`src/rtl/display_update_controller.sv`:
```
// Display update controller: converts a 12-bit binary value to four BCD digits
// with a double-dabble engine, then multiplexes the committed digits onto a
// scanned 4-digit display with leading-zero suppression.
module display_update_controller #(
  parameter int unsigned REFRESH_COUNT = 10000
) (
  input  logic        clk,
  input  logic        reset,
  input  logic [11:0] in_value,
  input  logic        in_valid,
  output logic        in_ready,
  output logic        busy,
  output logic        conv_done,
  output logic [3:0]  digit_value,
  output logic [3:0]  digit_select,
  output logic        digit_blank
);

  localparam int unsigned RW = (REFRESH_COUNT > 1) ? $clog2(REFRESH_COUNT) : 1;
  localparam logic [RW-1:0] REFRESH_LAST = RW'(REFRESH_COUNT - 1);

  typedef enum logic [1:0] {
    IDLE,
    CONVERT,
    COMMIT
  } state_t;

  state_t        state_q, state_d;
  logic [11:0]   bin_q, bin_d;
  logic [15:0]   bcd_q, bcd_d;
  logic [3:0]    cnt_q, cnt_d;
  logic [15:0]   disp_q, disp_d;
  logic [RW-1:0] refresh_q, refresh_d;
  logic [1:0]    pos_q, pos_d;
  logic [15:0]   bcdAdj;
  logic [3:0]    posDigit;
  logic          posBlank;

  // Double-dabble correction: bump every BCD nibble that would overflow when doubled
  always_comb begin
    bcdAdj = bcd_q;
    for (int i = 0; i < 4; i++) begin
      if (bcd_q[4*i +: 4] >= 4'd5) begin
        bcdAdj[4*i +: 4] = bcd_q[4*i +: 4] + 4'd3;
      end
    end
  end

  // Conversion FSM: accept in IDLE, shift twelve times in CONVERT, publish in COMMIT
  always_comb begin
    state_d   = state_q;
    bin_d     = bin_q;
    bcd_d     = bcd_q;
    cnt_d     = cnt_q;
    disp_d    = disp_q;
    in_ready  = 1'b0;
    busy      = 1'b0;
    conv_done = 1'b0;
    unique case (state_q)
      IDLE: begin
        in_ready = 1'b1;
        if (in_valid) begin
          bin_d   = in_value;
          bcd_d   = 16'd0;
          cnt_d   = 4'd12;
          state_d = CONVERT;
        end
      end
      CONVERT: begin
        busy           = 1'b1;
        {bcd_d, bin_d} = {bcdAdj, bin_q} << 1;
        cnt_d          = cnt_q - 4'd1;
        if (cnt_q == 4'd1) begin
          state_d = COMMIT;
        end
      end
      COMMIT: begin
        busy      = 1'b1;
        conv_done = 1'b1;
        disp_d    = bcd_q;
        state_d   = IDLE;
      end
      default: begin
        state_d = IDLE;
      end
    endcase
  end

  // Refresh timer and scan position run freely, unaffected by conversions
  always_comb begin
    refresh_d = refresh_q + RW'(1);
    pos_d     = pos_q;
    if (refresh_q == REFRESH_LAST) begin
      refresh_d = '0;
      pos_d     = pos_q + 2'd1;
    end
  end

  // Select the active digit and decide whether it is a suppressed leading zero
  always_comb begin
    posDigit = disp_q[3:0];
    posBlank = 1'b0;
    unique case (pos_q)
      2'd0: begin
        posDigit = disp_q[3:0];
        posBlank = 1'b0;
      end
      2'd1: begin
        posDigit = disp_q[7:4];
        posBlank = (disp_q[15:4] == 12'd0);
      end
      2'd2: begin
        posDigit = disp_q[11:8];
        posBlank = (disp_q[15:8] == 8'd0);
      end
      default: begin
        posDigit = disp_q[15:12];
        posBlank = (disp_q[15:12] == 4'd0);
      end
    endcase
    digit_blank  = posBlank;
    digit_value  = posBlank ? 4'd0 : posDigit;
    digit_select = posBlank ? 4'b1111 : ~(4'b0001 << pos_q);
  end

  // State registers; reset aborts any conversion and clears the display
  always_ff @(posedge clk or negedge reset) begin
    if (!reset) begin
      state_q   <= IDLE;
      bin_q     <= 12'd0;
      bcd_q     <= 16'd0;
      cnt_q     <= 4'd0;
      disp_q    <= 16'd0;
      refresh_q <= '0;
      pos_q     <= 2'd0;
    end else begin
      state_q   <= state_d;
      bin_q     <= bin_d;
      bcd_q     <= bcd_d;
      cnt_q     <= cnt_d;
      disp_q    <= disp_d;
      refresh_q <= refresh_d;
      pos_q     <= pos_d;
    end
  end

endmodule

```
`config.mk`:
```
export PLATFORM = asap7
export DESIGN_NAME = display_update_controller
export DESIGN_NICKNAME = d
export VERILOG_FILES = /design/src/rtl/display_update_controller.sv
export SDC_FILE = /design/constraint.sdc
export NUM_CORES = 1
export LEC_CHECK = 0
export BUFFER_PORTS_ARGS = -buffer_cell BUFx2_ASAP7_75t_R
export CAP_MARGIN = 20
export CORE_UTILIZATION = 60
export CORNER = BC
export CTS_CLUSTER_SIZE = 40
export DETAILED_ROUTE_END_ITERATION = 8
export GPL_TIMING_DRIVEN = 1
export PLACE_DENSITY = 0.81
export SLEW_MARGIN = 10
export SYNTH_ARGS = -nofsm -noshare
export SYNTH_HDL_FRONTEND = slang
export SYNTH_SLANG_ARGS = --single-unit
```
`constraint.sdc`:
```
# times in ps, capacitances in fF
create_clock -name clk -period 540 [get_ports clk]
set_clock_uncertainty 15 [all_clocks]
set_input_delay 108 -clock clk [delete_from_list [all_inputs] [get_ports clk]]
set_output_delay 108 -clock clk [all_outputs]
set_load 0.5 [all_outputs]
```
Yosys cells after proc, flatten, opt, wreduce, memory -nomap -nowiden
Cells that the tools add are included.

storage, ports and cells
  bits in read-only memories = 0
  register bits = 66
  RAM bits = 0
  word-level logic and storage cells = 58
  memories kept = 0
  output and inout bits = 12
  latch bits = 0

operators by class
  add/sub/neg operators = 7
  reductions and logical operators = 9
  divide/modulo/power cells = 0
  multiplexer cells = 21
  multiply operators = 0
  magnitude comparators = 4
  shifts and indexed selects = 1
  bitwise operators = 1
  equality and inequality tests = 8

operators by type and width
  kind                                                                                 count
  16-bit case mux with 2 select lines                                                  1
  4-bit two-way mux                                                                    6
  12-bit case mux with 2 select lines                                                  1
  4-bit by 3-bit greater-or-equal comparator with 1-bit output, second input constant  4
  16-bit two-way mux                                                                   1
  14-bit by 1-bit adder with 14-bit output, second input constant                      1
  14-bit == test, second input constant                                                1
  14-bit two-way mux                                                                   1
  4-bit by 2-bit adder with 4-bit output, second input constant                        3
  12-bit zero test                                                                     1
  12-bit two-way mux                                                                   1
  4-bit case mux with 3 select lines                                                   1
  8-bit zero test                                                                      1
  4-bit case mux with 2 select lines                                                   1
  2-bit by 1-bit == test with 1-bit output, second input constant                      2
  2-bit == test, second input constant                                                 2
  4-bit by 1-bit == test with 1-bit output, second input constant                      1
  2-bit zero test                                                                      2
  4-bit zero test                                                                      1
  2-bit two-way mux                                                                    2
  2-bit inequality test, second input constant                                         2
  4-bit inverter                                                                       1
  2-bit case mux with 2 select lines                                                   1
  2-bit AND reduction                                                                  2
  9 further kinds                                                                      11

Depth between registers and ports, before layout
Gate-level depths: netlist of run 1.

  depth in word-level cells = 3
  mapped depth = 6

Least setup slack after synthesis of run 1
No wires, ideal clock.

  kind = register to output
  start = reg pos_q[1]
  end = out digit_select[1]
  path slack = 282.5 ps
  buffers on the path = 1
  stages on the path, launching flop included = 6
  data arrival time = 134.5 ps
  cells stage by stage = DFFASRHQNx1 BUFx2 INVx1 AND2x2 OA21x2 OR3x1

on the way
  word-level cells in the longest chain between the ends = 3
  elaborated cells between the ends (all ways) = 7
  classes of those cells = eq/ne: 2; shift: 1; mux: 2; bitwise: 1; reduce/logical: 1

RTL lines
  what                                                                  line      RTL
  start: declaration                                                    34        logic [1:0] pos_q, pos_d;
  start signal: assignment                                              143       pos_q <= pos_d;
  2-bit == test, or another cell as far along                           103       unique case (pos_q)
  1-bit case mux with 3 select lines or 4-bit inverter (tied branches)  103, 123
  4-bit two-way mux (*)                                                 123       digit_select = posBlank ? 4'b1111 : ~(4'b0001 << pos_q);
  end: declaration                                                      15        output logic [3:0] digit_select,

Mark *: on every way between the ends. The rest lies on a longest branch, timed or not.

Worst setup path after layout of run 1
  start = reg state_q[0]
  end = out busy

on the way
  word-level cells in the longest chain between the ends = 3
  elaborated cells between the ends (all ways) = 4
  classes of those cells = eq/ne: 2; mux: 1; reduce/logical: 1

RTL lines
  what                                                                       line  RTL
  start: declaration                                                         28    state_t state_q, state_d;
  start signal: assignment                                                   137   state_q <= state_d;
  2-bit by 1-bit == test with 1-bit output or 2-bit == test (tied branches)  59    unique case (state_q)
  2-bit OR reduction (no line) (*)                                           --
  1-bit two-way mux (*)                                                      59
  end: declaration                                                           12    output logic busy,

Marks and branches as above.

==> results of run 1 <==
[state kept, by name, indices dropped and copies added (netlist names)]
register and flops:
cnt_q 4, bcd_q 16, refresh_q 14, bin_q 12
state_q 2, disp_q 16, pos_q 2
[placed cells by master (no fill, tap or decap), drive strengths merged]
cell,instances
NAND2,24
BUF,40
INV,42
AO32,6
DFFASRHQN,66
AO21,25
AND4,6
AOI21,18
AOI211,1
OR4,6
AND3,18
XOR2,4
OA21,16
XNOR2,8
NAND3,1
OAI21,9
OR3,26
OA211,19
AND2,8
NOR2,9
OAI22,7
TIEHI,66
AND5,3
OR2,4
OR5,2
[through the flow]
step	std cells	power, mW	hold WS (ps)	area (um2)	util (%)
final	500	0.803	23.9	57.9	70.8
after global routing	500	0.831	24.6	57.9	70.8
after CTS	500	0.801	23.3	57.9	70.8
after detailed placement	484	0.683	23.6	56.4	69.0
after global placement	484	0.678	23.4	56.4	69.0
after floorplan	413	0.649	22.2	54.1	-
[final cells by class]
class / instances / share of cell area, %
flip-flops and latches: 66 / 43.2
well taps: 66 / 3.32
tie cells: 66 / 4.98
inverters: 39 / 2.94
clock inverters: 3 / 0.428
clock buffers: 13 / 2.19
multi-input cells: 220 / 39.5
repair buffers: 27 / 3.42
[power by group through the flow]
stage | Sequential [mW] | Clock (mW) | Combinational, mW
after CTS | 0.325 | 0.122 | 0.354
after global placement | 0.329 | 0 | 0.349
after floorplan | 0.301 | 0 | 0.348
after detailed placement | 0.330 | 0 | 0.353
after global routing | 0.331 | 0.128 | 0.372
final | 0.326 | 0.122 | 0.355
[path summary, 6_finish.rpt]
path	start	end	slack, ps	cells past startpoint
worst max-delay path	state_q[0]$_DFFE_PN0P_	busy	105	4
worst min register to register	bin_q[5]$_DFFE_PN0P_	bin_q[5]$_DFFE_PN0P_	24	1
worst min-delay path	bin_q[5]$_DFFE_PN0P_	bin_q[5]$_DFFE_PN0P_	24	1
min in group asynchronous	reset	refresh_q[8]$_DFF_PN0_	85	1
max in group asynchronous	reset	disp_q[12]$_DFFE_PN0P_	368	1
worst max register to register	state_q[0]$_DFFE_PN0P_	bcd_q[15]$_DFFE_PN0P_	214	4
[cell families after synthesis]
kind of cell	after synthesis	share of synthesized area (%)
XOR/XNOR	12	3.81
buffers and inverters	61	6.45
flip-flops	66	48.8
AND/OR/NAND/NOR	107	19.2
other	1	0.0853
AO/OA/AOI/OAI	101	21.6
[worst max-delay path, cell delays in order (launching register included)]
cell	delay (ps)
DFFASRHQNx1	90
INVx1	70
NAND2x1	74
NAND2x1	11
BUFx2	17
[layer usage]
layer / GRT usage [%] / up-vias / share of wire, %
M6: 0 / 0 / 0
M4: 2.13 / 23 / 12
M3: 17.2 / 228 / 51
M2: 20.8 / 1879 / 35
M5: 2.88 / 0 / 2.7
M7: 0 / - / 0
M1: - / 1302 / -
==> out/metrics.cfg, run 1 <==
[timing]
drv_slew = 0
rsz0062_at_grt = false
min_period_ps = 435
maxSlewHeadroom_pct = 24.8
hold_viol = 0
setup_viol = 0
worst_pin_slew_ps = 241
fin_setup_tns_ps = 0
setup_ws_ps = 105
fmax_mhz = 2300
period_share_pct = 80.5

[final_layout]
layout.nets = 444
multi_input_area_um2 = 22.9
regArea_um2 = 25.0
layout-drive-gt1-share_pct = 24.4
area_growth_pct = 13.0
diodes = 0
fill_cells = 457

[routing]
m2_length_um = 294
drcViolationCount = 0
wl_m3_um = 431
drt_iter0_drc = 122
wl_um = 849
ant_nets = 0
dr.pass1.iters = 4
m4WireLength_um = 100
via_per_inst = 6.86
wl_per_cell_um = 1.70
vias = 3432

[setup_path]
cp.arrival_ps = 312
cp-end-kind = primary output
worstPathMaxFanout = 21
required_ps = 417
path_class = flop to primary output
crit_path_start_kind = flop

[place]
dp_slack_ps = 162
post-dp-hpwl_um = 595
io_buffers = 26
place.gp.congestion = 0.544

[synthesis]
seq_area_frac_synth_pct = 48.8
synthTopCellsByArea = DFFASRHQNx1 49%, OA211x2 4.3%, AO21x1 4.3%, AOI21x1 4.1%, NAND2x1 4.1%
ys_types = 30
ys_async_sr_fraction_pct = 100
yosysTopAreaCellShare_pct = 48.8
synthTopCellsByCount = 66 x DFFASRHQNx1, 39 x INVx1, 25 x AO21x1
ys_warn_count = 1
synth-seq-cells = 66
synth_area_um2 = 51.3
synth_ff_type = DFFASRHQNx1
synth_top_area_cell = DFFASRHQNx1
syn-instance-count = 348
post-synth-top-count-cell = DFFASRHQNx1
postSynthAreaPerCell_um2 = 0.147

[power]
p_seq_share_pct = 40.6
swShare_pct = 38.9
total_leakage_power_nw = 26.4
p_per_area_nw_per_um2 = 13900
internal_power_mw = 0.491
ir_drop_v = 0.00328
clockPowerShare_pct = 15.2
p_switching_mw = 0.312
combPwrFrac_pct = 44.2

[run_status]
status = finished, final reports clean

[floorplan]
fp.dieArea_um2 = 126
fp-row-count = 33
start_util_pct = 62.7
coreArea_um2 = 81.8
die_y_um = 11.2
ios = 27
fp.dieW_um = 11.2

[clock_network]
cts_root_buffer = BUFx2
cts_max_path_buffers = 2
cts_setup_buffers = 0
cts_tree = done
numCtsBuffers = 9
ctsHoldBuffers = 0
cts_resized = 0
clkTransAtPathRegs_ps = 26
clk_latency_ps = 46
h-tree-depth = 3
cts.sinks = 66

[grt]
grt_use_total_pct = 8.72
grt_pass1_vias = 3162
grt_start_max_net_pins = 67
grt_pass1_wl_um = 1430
grt-ovfl-total = 0

[worst_hold_path]
hold_class = flop to flop

[job]
maxCapViolCount = 0

Note: power is estimated with default switching activity, not from simulation.
==> inputs of run 2 (changes only) <==
==> constraint.sdc (replaced) <==
# times in ps, capacitances in fF
create_clock -name clk -period 460 [get_ports clk]
set_clock_uncertainty 15 [all_clocks]
set_input_delay 92 -clock clk [delete_from_list [all_inputs] [get_ports clk]]
set_output_delay 92 -clock clk [all_outputs]
set_load 0.5 [all_outputs]
==> out/metrics.cfg, run 2 (synthesis gave the netlist of run 1 again) <==
[routing]
via_per_inst = 6.79  ; -1.1%
ant_nets = 0  ; unchanged
vias = 3415  ; -0.50%
wl_per_cell_um = 1.68  ; -1.1%
drt_iter0_drc = 129  ; +5.7%
dr.pass1.iters = 4  ; unchanged
drcViolationCount = 0  ; unchanged
wl_um = 845  ; -0.47%

[power]
p_seq_share_pct = 39.4  ; -1.2 points
clockPowerShare_pct = 15.4  ; +0.2 points
swShare_pct = 38.1  ; -0.79 points
p_switching_mw = 0.362  ; +16%
combPwrFrac_pct = 45.2  ; +1.0 points
ir_drop_v = 0.00419  ; +28%
finalPower_mw = 0.951  ; +18%
internal_power_mw = 0.589  ; +20%
total_leakage_power_nw = 26.9  ; +1.9%
p_per_area_nw_per_um2 = 16300  ; +18%

[place]
io_buffers = 26  ; unchanged
dp_cells = 488  ; +0.83%
place.gp.congestion = 0.533  ; -2.0%
dpl_cell_area_um2 = 56.8  ; +0.62%
post-dp-hpwl_um = 603  ; +1.4%
dp_slack_ps = 134  ; -27.4 ps

[setup_path]
crit_path_top_delay_cell = INVx1
required_ps = 353  ; -64 ps
crit_chain = BUFx3 -> INVx1 -> NAND2x1 -> BUFx3 -> INVx1 -> BUFx2
r2r_slack_ps = 195  ; -19 ps
cp.arrival_ps = 272  ; -40 ps
reg2reg_to = disp_q[14]$_DFFE_PN0P_
crit_path_start_kind = flop
worstPathMaxFanout = 23  ; +9.5%
path_class = flop to primary output
cp-end-kind = primary output
cpPeakStageDelay_ps = 46  ; -44 ps
reg2reg_from = state_q[1]$_DFFE_PN0P_
rr_worst_depth = 7  ; +3

[run_status]
status = finished, final reports clean

[clock_network]
numCtsBuffers = 9  ; unchanged
ctsHoldBuffers = 0  ; unchanged
h-tree-depth = 3  ; unchanged
cts.sinks = 66  ; unchanged
cts_setup_buffers = 0  ; unchanged
clk_latency_ps = 46  ; about the same
cts_resized = 0  ; unchanged
cts_tree = done
cts_max_path_buffers = 2  ; unchanged
clkTransAtPathRegs_ps = 23  ; -3 ps
cts_root_buffer = BUFx2

[floorplan]
fp-row-count = 33  ; unchanged
fp.dieW_um = 11.2  ; unchanged
die_y_um = 11.2  ; unchanged
ios = 27  ; unchanged
coreArea_um2 = 81.8  ; unchanged
fp.dieArea_um2 = 126  ; unchanged
start_util_pct = 62.7  ; unchanged

[final_layout]
final_cells = 503  ; +0.60%
reg_top3 = bcd_q: 16 flops, disp_q: 16 flops, refresh_q: 14 flops
area_growth_pct = 13.8
final_area_um2 = 58.3  ; +0.68%
regArea_um2 = 25.0  ; unchanged
fill_cells = 441  ; -3.5%
diodes = 0  ; unchanged
layout.nets = 448  ; +0.90%
fin_util_pct = 71.3  ; +0.48 points
layout-drive-gt1-share_pct = 24.9  ; +0.52 points
multi_input_area_um2 = 22.9  ; unchanged
final_cell_mix = 66 x DFFASRHQNx1, 66 x TIEHIx1, 39 x INVx1

[timing]
fmax_mhz = 2640
fin_setup_tns_ps = 0  ; unchanged
drv_slew = 0  ; unchanged
hold_viol = 0  ; unchanged
setup_viol = 0  ; unchanged
worst_pin_slew_ps = 218  ; -22.3 ps
maxSlewHeadroom_pct = 31.8  ; +7.0 points
setup_ws_ps = 81.2  ; -24.0 ps
min_period_ps = 379
rsz0062_at_grt = false
period_share_pct = 82.3
hold_ws_ps = 23.8  ; -0.170 ps

[grt]
grt-ovfl-total = 0  ; unchanged
grt_use_total_pct = 8.77  ; +0.045 points
grt_start_max_net_pins = 67  ; unchanged
grt_pass1_vias = 3214  ; +1.6%
grt_pass1_wl_um = 1430  ; unchanged

[worst_hold_path]
hp-start = bin_q[7]$_DFFE_PN0P_
hold_class = flop to flop
whs_endpoint = bin_q[7]$_DFFE_PN0P_
hold_depth = 1  ; unchanged

[job]
maxCapViolCount = 0  ; unchanged

-- run 2: cell types whose count changed in the layout (fill, tap and decap cells not counted), sizes merged --
cell  before  now
INV       42   40
BUF       40   45
-- run 2: layout make-up --
class                   count  share of cell area (%)
multi-input cells         220                    39.3
repair buffers             31                    4.00
clock buffers              14                    2.55
clock inverters             1                   0.125
flip-flops and latches     66                    42.9
inverters                  39                    2.92
well taps                  66                    3.30
tie cells                  66                    4.95
-- run 2: worst max-delay path: cells and delay by family, from the launching register on --
kind | cells | cell delay [ps]
flops | 1 | 42
simple gates | 1 | 23
buf+inv | 5 | 156
-- run 2: layer usage --
| metal | wire [um] | track usage, % | vias to the layer above |
|---|---|---|---|
| M1 | - | - | 1310 |
| M2 | 301 | 20.0 | 1891 |
| M3 | 438 | 18.1 | 193 |
| M4 | 81 | 2.23 | 21 |
| M5 | 23 | 2.61 | 0 |
| M6 | 0 | 0 | 0 |
| M7 | 0 | 0 | - |
-- run 2: power groups by stage --
stage	clock, mW	combinational [mW]	sequential (mW)
after global placement	0	0.422	0.379
after CTS	0.148	0.430	0.374
after global routing	0.154	0.450	0.380
after floorplan	0	0.408	0.353
after detailed placement	0	0.429	0.381
final	0.147	0.430	0.375
-- run 2: worst max path at each step --
stage | start | endpoint | slack, ps | depth (start not counted)
final | state_q[1]$_DFFE_PN0P_ | conv_done | 81 | 6
after global routing | state_q[1]$_DFFE_PN0P_ | conv_done | 71 | 6
after global placement | state_q[1]$_DFFE_PN0P_ | conv_done | 137 | 6
after floorplan | pos_q[1]$_DFFE_PN0P_ | digit_select[1] | 219 | 5
after CTS | state_q[1]$_DFFE_PN0P_ | conv_done | 83 | 6
after detailed placement | state_q[1]$_DFFE_PN0P_ | conv_done | 134 | 6
==> inputs of run 3 (changes only) <==
--- a/config.mk
+++ b/config.mk
@@ -5,6 +5,7 @@
 export SDC_FILE = /design/constraint.sdc
 export NUM_CORES = 1
 export LEC_CHECK = 0
+export ABC_AREA = 1
 export BUFFER_PORTS_ARGS = -buffer_cell BUFx2_ASAP7_75t_R
 export CAP_MARGIN = 20
 export CORE_UTILIZATION = 60
==> constraint.sdc (replaced) <==
# times in ps, capacitances in fF
create_clock -name clk -period 350 [get_ports clk]
set_clock_uncertainty 15 [all_clocks]
set_input_delay 70 -clock clk [delete_from_list [all_inputs] [get_ports clk]]
set_output_delay 70 -clock clk [all_outputs]
set_load 0.5 [all_outputs]
==> out/metrics.cfg, run 3 <==
[synthesis]
synth_top_area_cell = DFFASRHQNx1
yosysTopAreaCellShare_pct = 45.4  ; -3.4 points
synth-seq-cells = 66  ; unchanged
seq_area_frac_synth_pct = 45.4  ; -3.4 points
synthTopCellsByArea = DFFASRHQNx1 45%, NOR2x1 7.1%, NAND2x1 6.2%, AO21x1 5.6%, XOR2x2 5.2%
synth_compound_area_share_pct = 19.0  ; -2.6 points
synth_ff_type = DFFASRHQNx1
synthTopCellsByCount = 66 x DFFASRHQNx1, 52 x INVx1, 45 x NOR2x1
ys_types = 30  ; unchanged
synthXorXnorAreaFrac_pct = 5.24  ; +1.4 points
synth_comb_area_leader = simple AND/OR/NAND/NOR gates
synthSimpleGateAreaFrac_pct = 23.2  ; +4.0 points
synthAdderAreaFrac_pct = 0  ; unchanged
syn-instance-count = 382  ; +9.8%
postSynthAreaPerCell_um2 = 0.144  ; -2.1%
ys_async_sr_fraction_pct = 100  ; unchanged
synth_area_um2 = 55.1  ; +7.5%
post-synth-top-count-cell = DFFASRHQNx1
ys_warn_count = 1  ; unchanged

[setup_path]
crit_path_start_kind = flop
cp.arrival_ps = 224  ; -48 ps
cpPeakStageDelay_ps = 74  ; +28 ps
worstPathMaxFanout = 10  ; -57%
reg2reg_to = bin_q[5]$_DFFE_PN0P_
cp-end-kind = primary output
required_ps = 265  ; -88 ps
r2r_slack_ps = 125  ; -70 ps
path_class = flop to primary output
crit_chain = INVx1 -> NOR2x1 -> AOI22x1 -> OA21x2 -> OAI21x1 -> BUFx2
reg2reg_from = state_q[1]$_DFFE_PN0P_
rr_worst_depth = 6  ; -1
crit_path_top_delay_cell = DFFASRHQNx1

[floorplan]
start_util_pct = 61.0  ; -1.7 points
coreArea_um2 = 90.3  ; +10%
ios = 27  ; unchanged
fp.dieW_um = 11.6  ; +3.0%
fp-row-count = 35  ; +6.1%
fp.dieArea_um2 = 134  ; +6.2%
die_y_um = 11.6  ; +3.0%

[power]
ir_drop_v = 0.00602  ; +44%
p_per_area_nw_per_um2 = 22600  ; +39%
total_leakage_power_nw = 29.3  ; +9.1%

[routing]
drt_iter0_drc = 89  ; -31%
via_per_inst = 6.44  ; -5.1%
ant_nets = 0  ; unchanged
wl_um = 870  ; +3.0%
drcViolationCount = 0  ; unchanged
dr.pass1.iters = 2  ; -2
vias = 3511  ; +2.8%
wl_per_cell_um = 1.60  ; -5.0%

[final_layout]
diodes = 0  ; unchanged
area_growth_pct = 13.2
fill_cells = 484  ; +9.8%
reg_top3 = bcd_q: 16 flops, disp_q: 16 flops, refresh_q: 14 flops
layout.nets = 487  ; +8.7%
final_cell_mix = 66 x DFFASRHQNx1, 66 x TIEHIx1, 52 x INVx1
fin_util_pct = 69.1  ; -2.2 points
layout-drive-gt1-share_pct = 22.7  ; -2.2 points

[place]
post-dp-hpwl_um = 634  ; +5.3%
io_buffers = 26  ; unchanged
place.gp.congestion = 0.544  ; +1.9%

[clock_network]
clk_latency_ps = 45  ; about the same
cts_max_path_buffers = 2  ; unchanged
ctsHoldBuffers = 0  ; unchanged
cts_setup_buffers = 0  ; unchanged
cts_root_buffer = BUFx2
cts.sinks = 66  ; unchanged
cts_tree = done
h-tree-depth = 3  ; unchanged
clkTransAtPathRegs_ps = 23  ; about the same
cts_resized = 0  ; unchanged
numCtsBuffers = 9  ; unchanged

[worst_hold_path]
hold_depth = 0  ; -1
whs_endpoint = refresh_q[0]$_DFF_PN0_
hp-start = refresh_q[0]$_DFF_PN0_
hold_class = flop to flop

[run_status]
status = finished, final reports clean

[grt]
grt_pass1_wl_um = 1480  ; +3.8%
grt-ovfl-total = 0  ; unchanged
grt_use_total_pct = 8.36  ; -0.41 points
grt_pass1_vias = 3247  ; +1.0%
grt_start_max_net_pins = 67  ; unchanged

[timing]
drv_slew = 0  ; unchanged
min_period_ps = 309
rsz0062_at_grt = false
setup_viol = 0  ; unchanged
maxSlewHeadroom_pct = 24.0  ; -7.8 points
hold_viol = 0  ; unchanged
fin_setup_tns_ps = 0  ; unchanged
fmax_mhz = 3240
worst_pin_slew_ps = 243  ; +24.9 ps
period_share_pct = 88.2

[job]
maxCapViolCount = 0  ; unchanged

-- run 3: cell types whose count changed after synthesis, moves of 14 or more --
| cell | previous run | this run |
|---|---|---|
| AND3x1 | 17 | 2 |
| NAND2x1 | 24 | 39 |
| NOR2x1 | 9 | 45 |
| OA211x2 | 19 | 0 |
| OR3x1 | 24 | 1 |
| XOR2x2 | 4 | 18 |
-- run 3: area by class of cell --
type | count | area [um2] | share of cell area, %
multi-input cells | 243 | 26.2 | 42.0
flip-flops and latches | 66 | 25.0 | 40.1
tie cells | 66 | 2.89 | 4.63
inverters | 57 | 2.60 | 4.16
repair buffers | 29 | 2.16 | 3.46
well taps | 70 | 2.04 | 3.27
clock buffers | 13 | 1.43 | 2.29
clock inverters | 1 | 0.0729 | 0.117
-- run 3: per-layer routing --
metal / track usage, % / wire length, um
M7: 0 / 0
M2: 20.0 / 339
M6: 0 / 0
M4: 2.76 / 83
M3: 16.6 / 436
M5: 1.66 / 11
-- run 3: worst max-delay path by stage --
stage	startpoint	endpoint	slack, ps	cells after the start
CTS	pos_q[1]$_DFFE_PN0P_	digit_value[2]	41	6
detailed placement	pos_q[1]$_DFFE_PN0P_	digit_value[2]	92	6
global route	pos_q[1]$_DFFE_PN0P_	digit_value[2]	30	6
floorplan	state_q[0]$_DFFE_PN0P_	busy	129	5
global placement	pos_q[1]$_DFFE_PN0P_	digit_value[2]	96	6
finish	pos_q[1]$_DFFE_PN0P_	digit_value[2]	41	6
-- run 3: logic make-up after synthesis --
kind of cell              after synthesis
other                                   1
DFF                                    66
and+or+nand+nor                       131
AOI/OAI and AO/OA                      94
buffers and inverters                  72
xor gates and xnor gates               18
-- run 3: stage by stage --
step	hold WS [ps]	area (um2)	setup slack (ps)	power, mW	std cells
floorplan	20.1	58.0	129	1.15	447
global placement	21.6	60.9	95.8	1.21	531
detailed placement	22.1	60.9	91.9	1.22	531
CTS	21.0	62.4	40.8	1.41	545
global route	18.0	62.4	30.4	1.46	545
finish	20.8	62.4	41.1	1.41	545
-- run 3: worst max-delay path, delay by kind of cell, from the launching register on --
| family | cells | cell delay (ps) |
|---|---|---|
| AO/OA/AOI/OAI | 3 | 43 |
| AND/OR/NAND/NOR | 1 | 23 |
| flip-flops | 1 | 74 |
| buffers and inverters | 2 | 38 |
-- run 3: power breakdown --
| group | internal (mW) | leakage (nW) | total [mW] | switching, mW |
|---|---|---|---|---|
| Clock | 0.0968 | 1.17 | 0.193 | 0.0965 |
| Combinational | 0.361 | 20.9 | 0.718 | 0.357 |
| Sequential | 0.397 | 7.28 | 0.499 | 0.102 |
| Total | 0.855 | 29.3 | 1.41 | 0.555 |
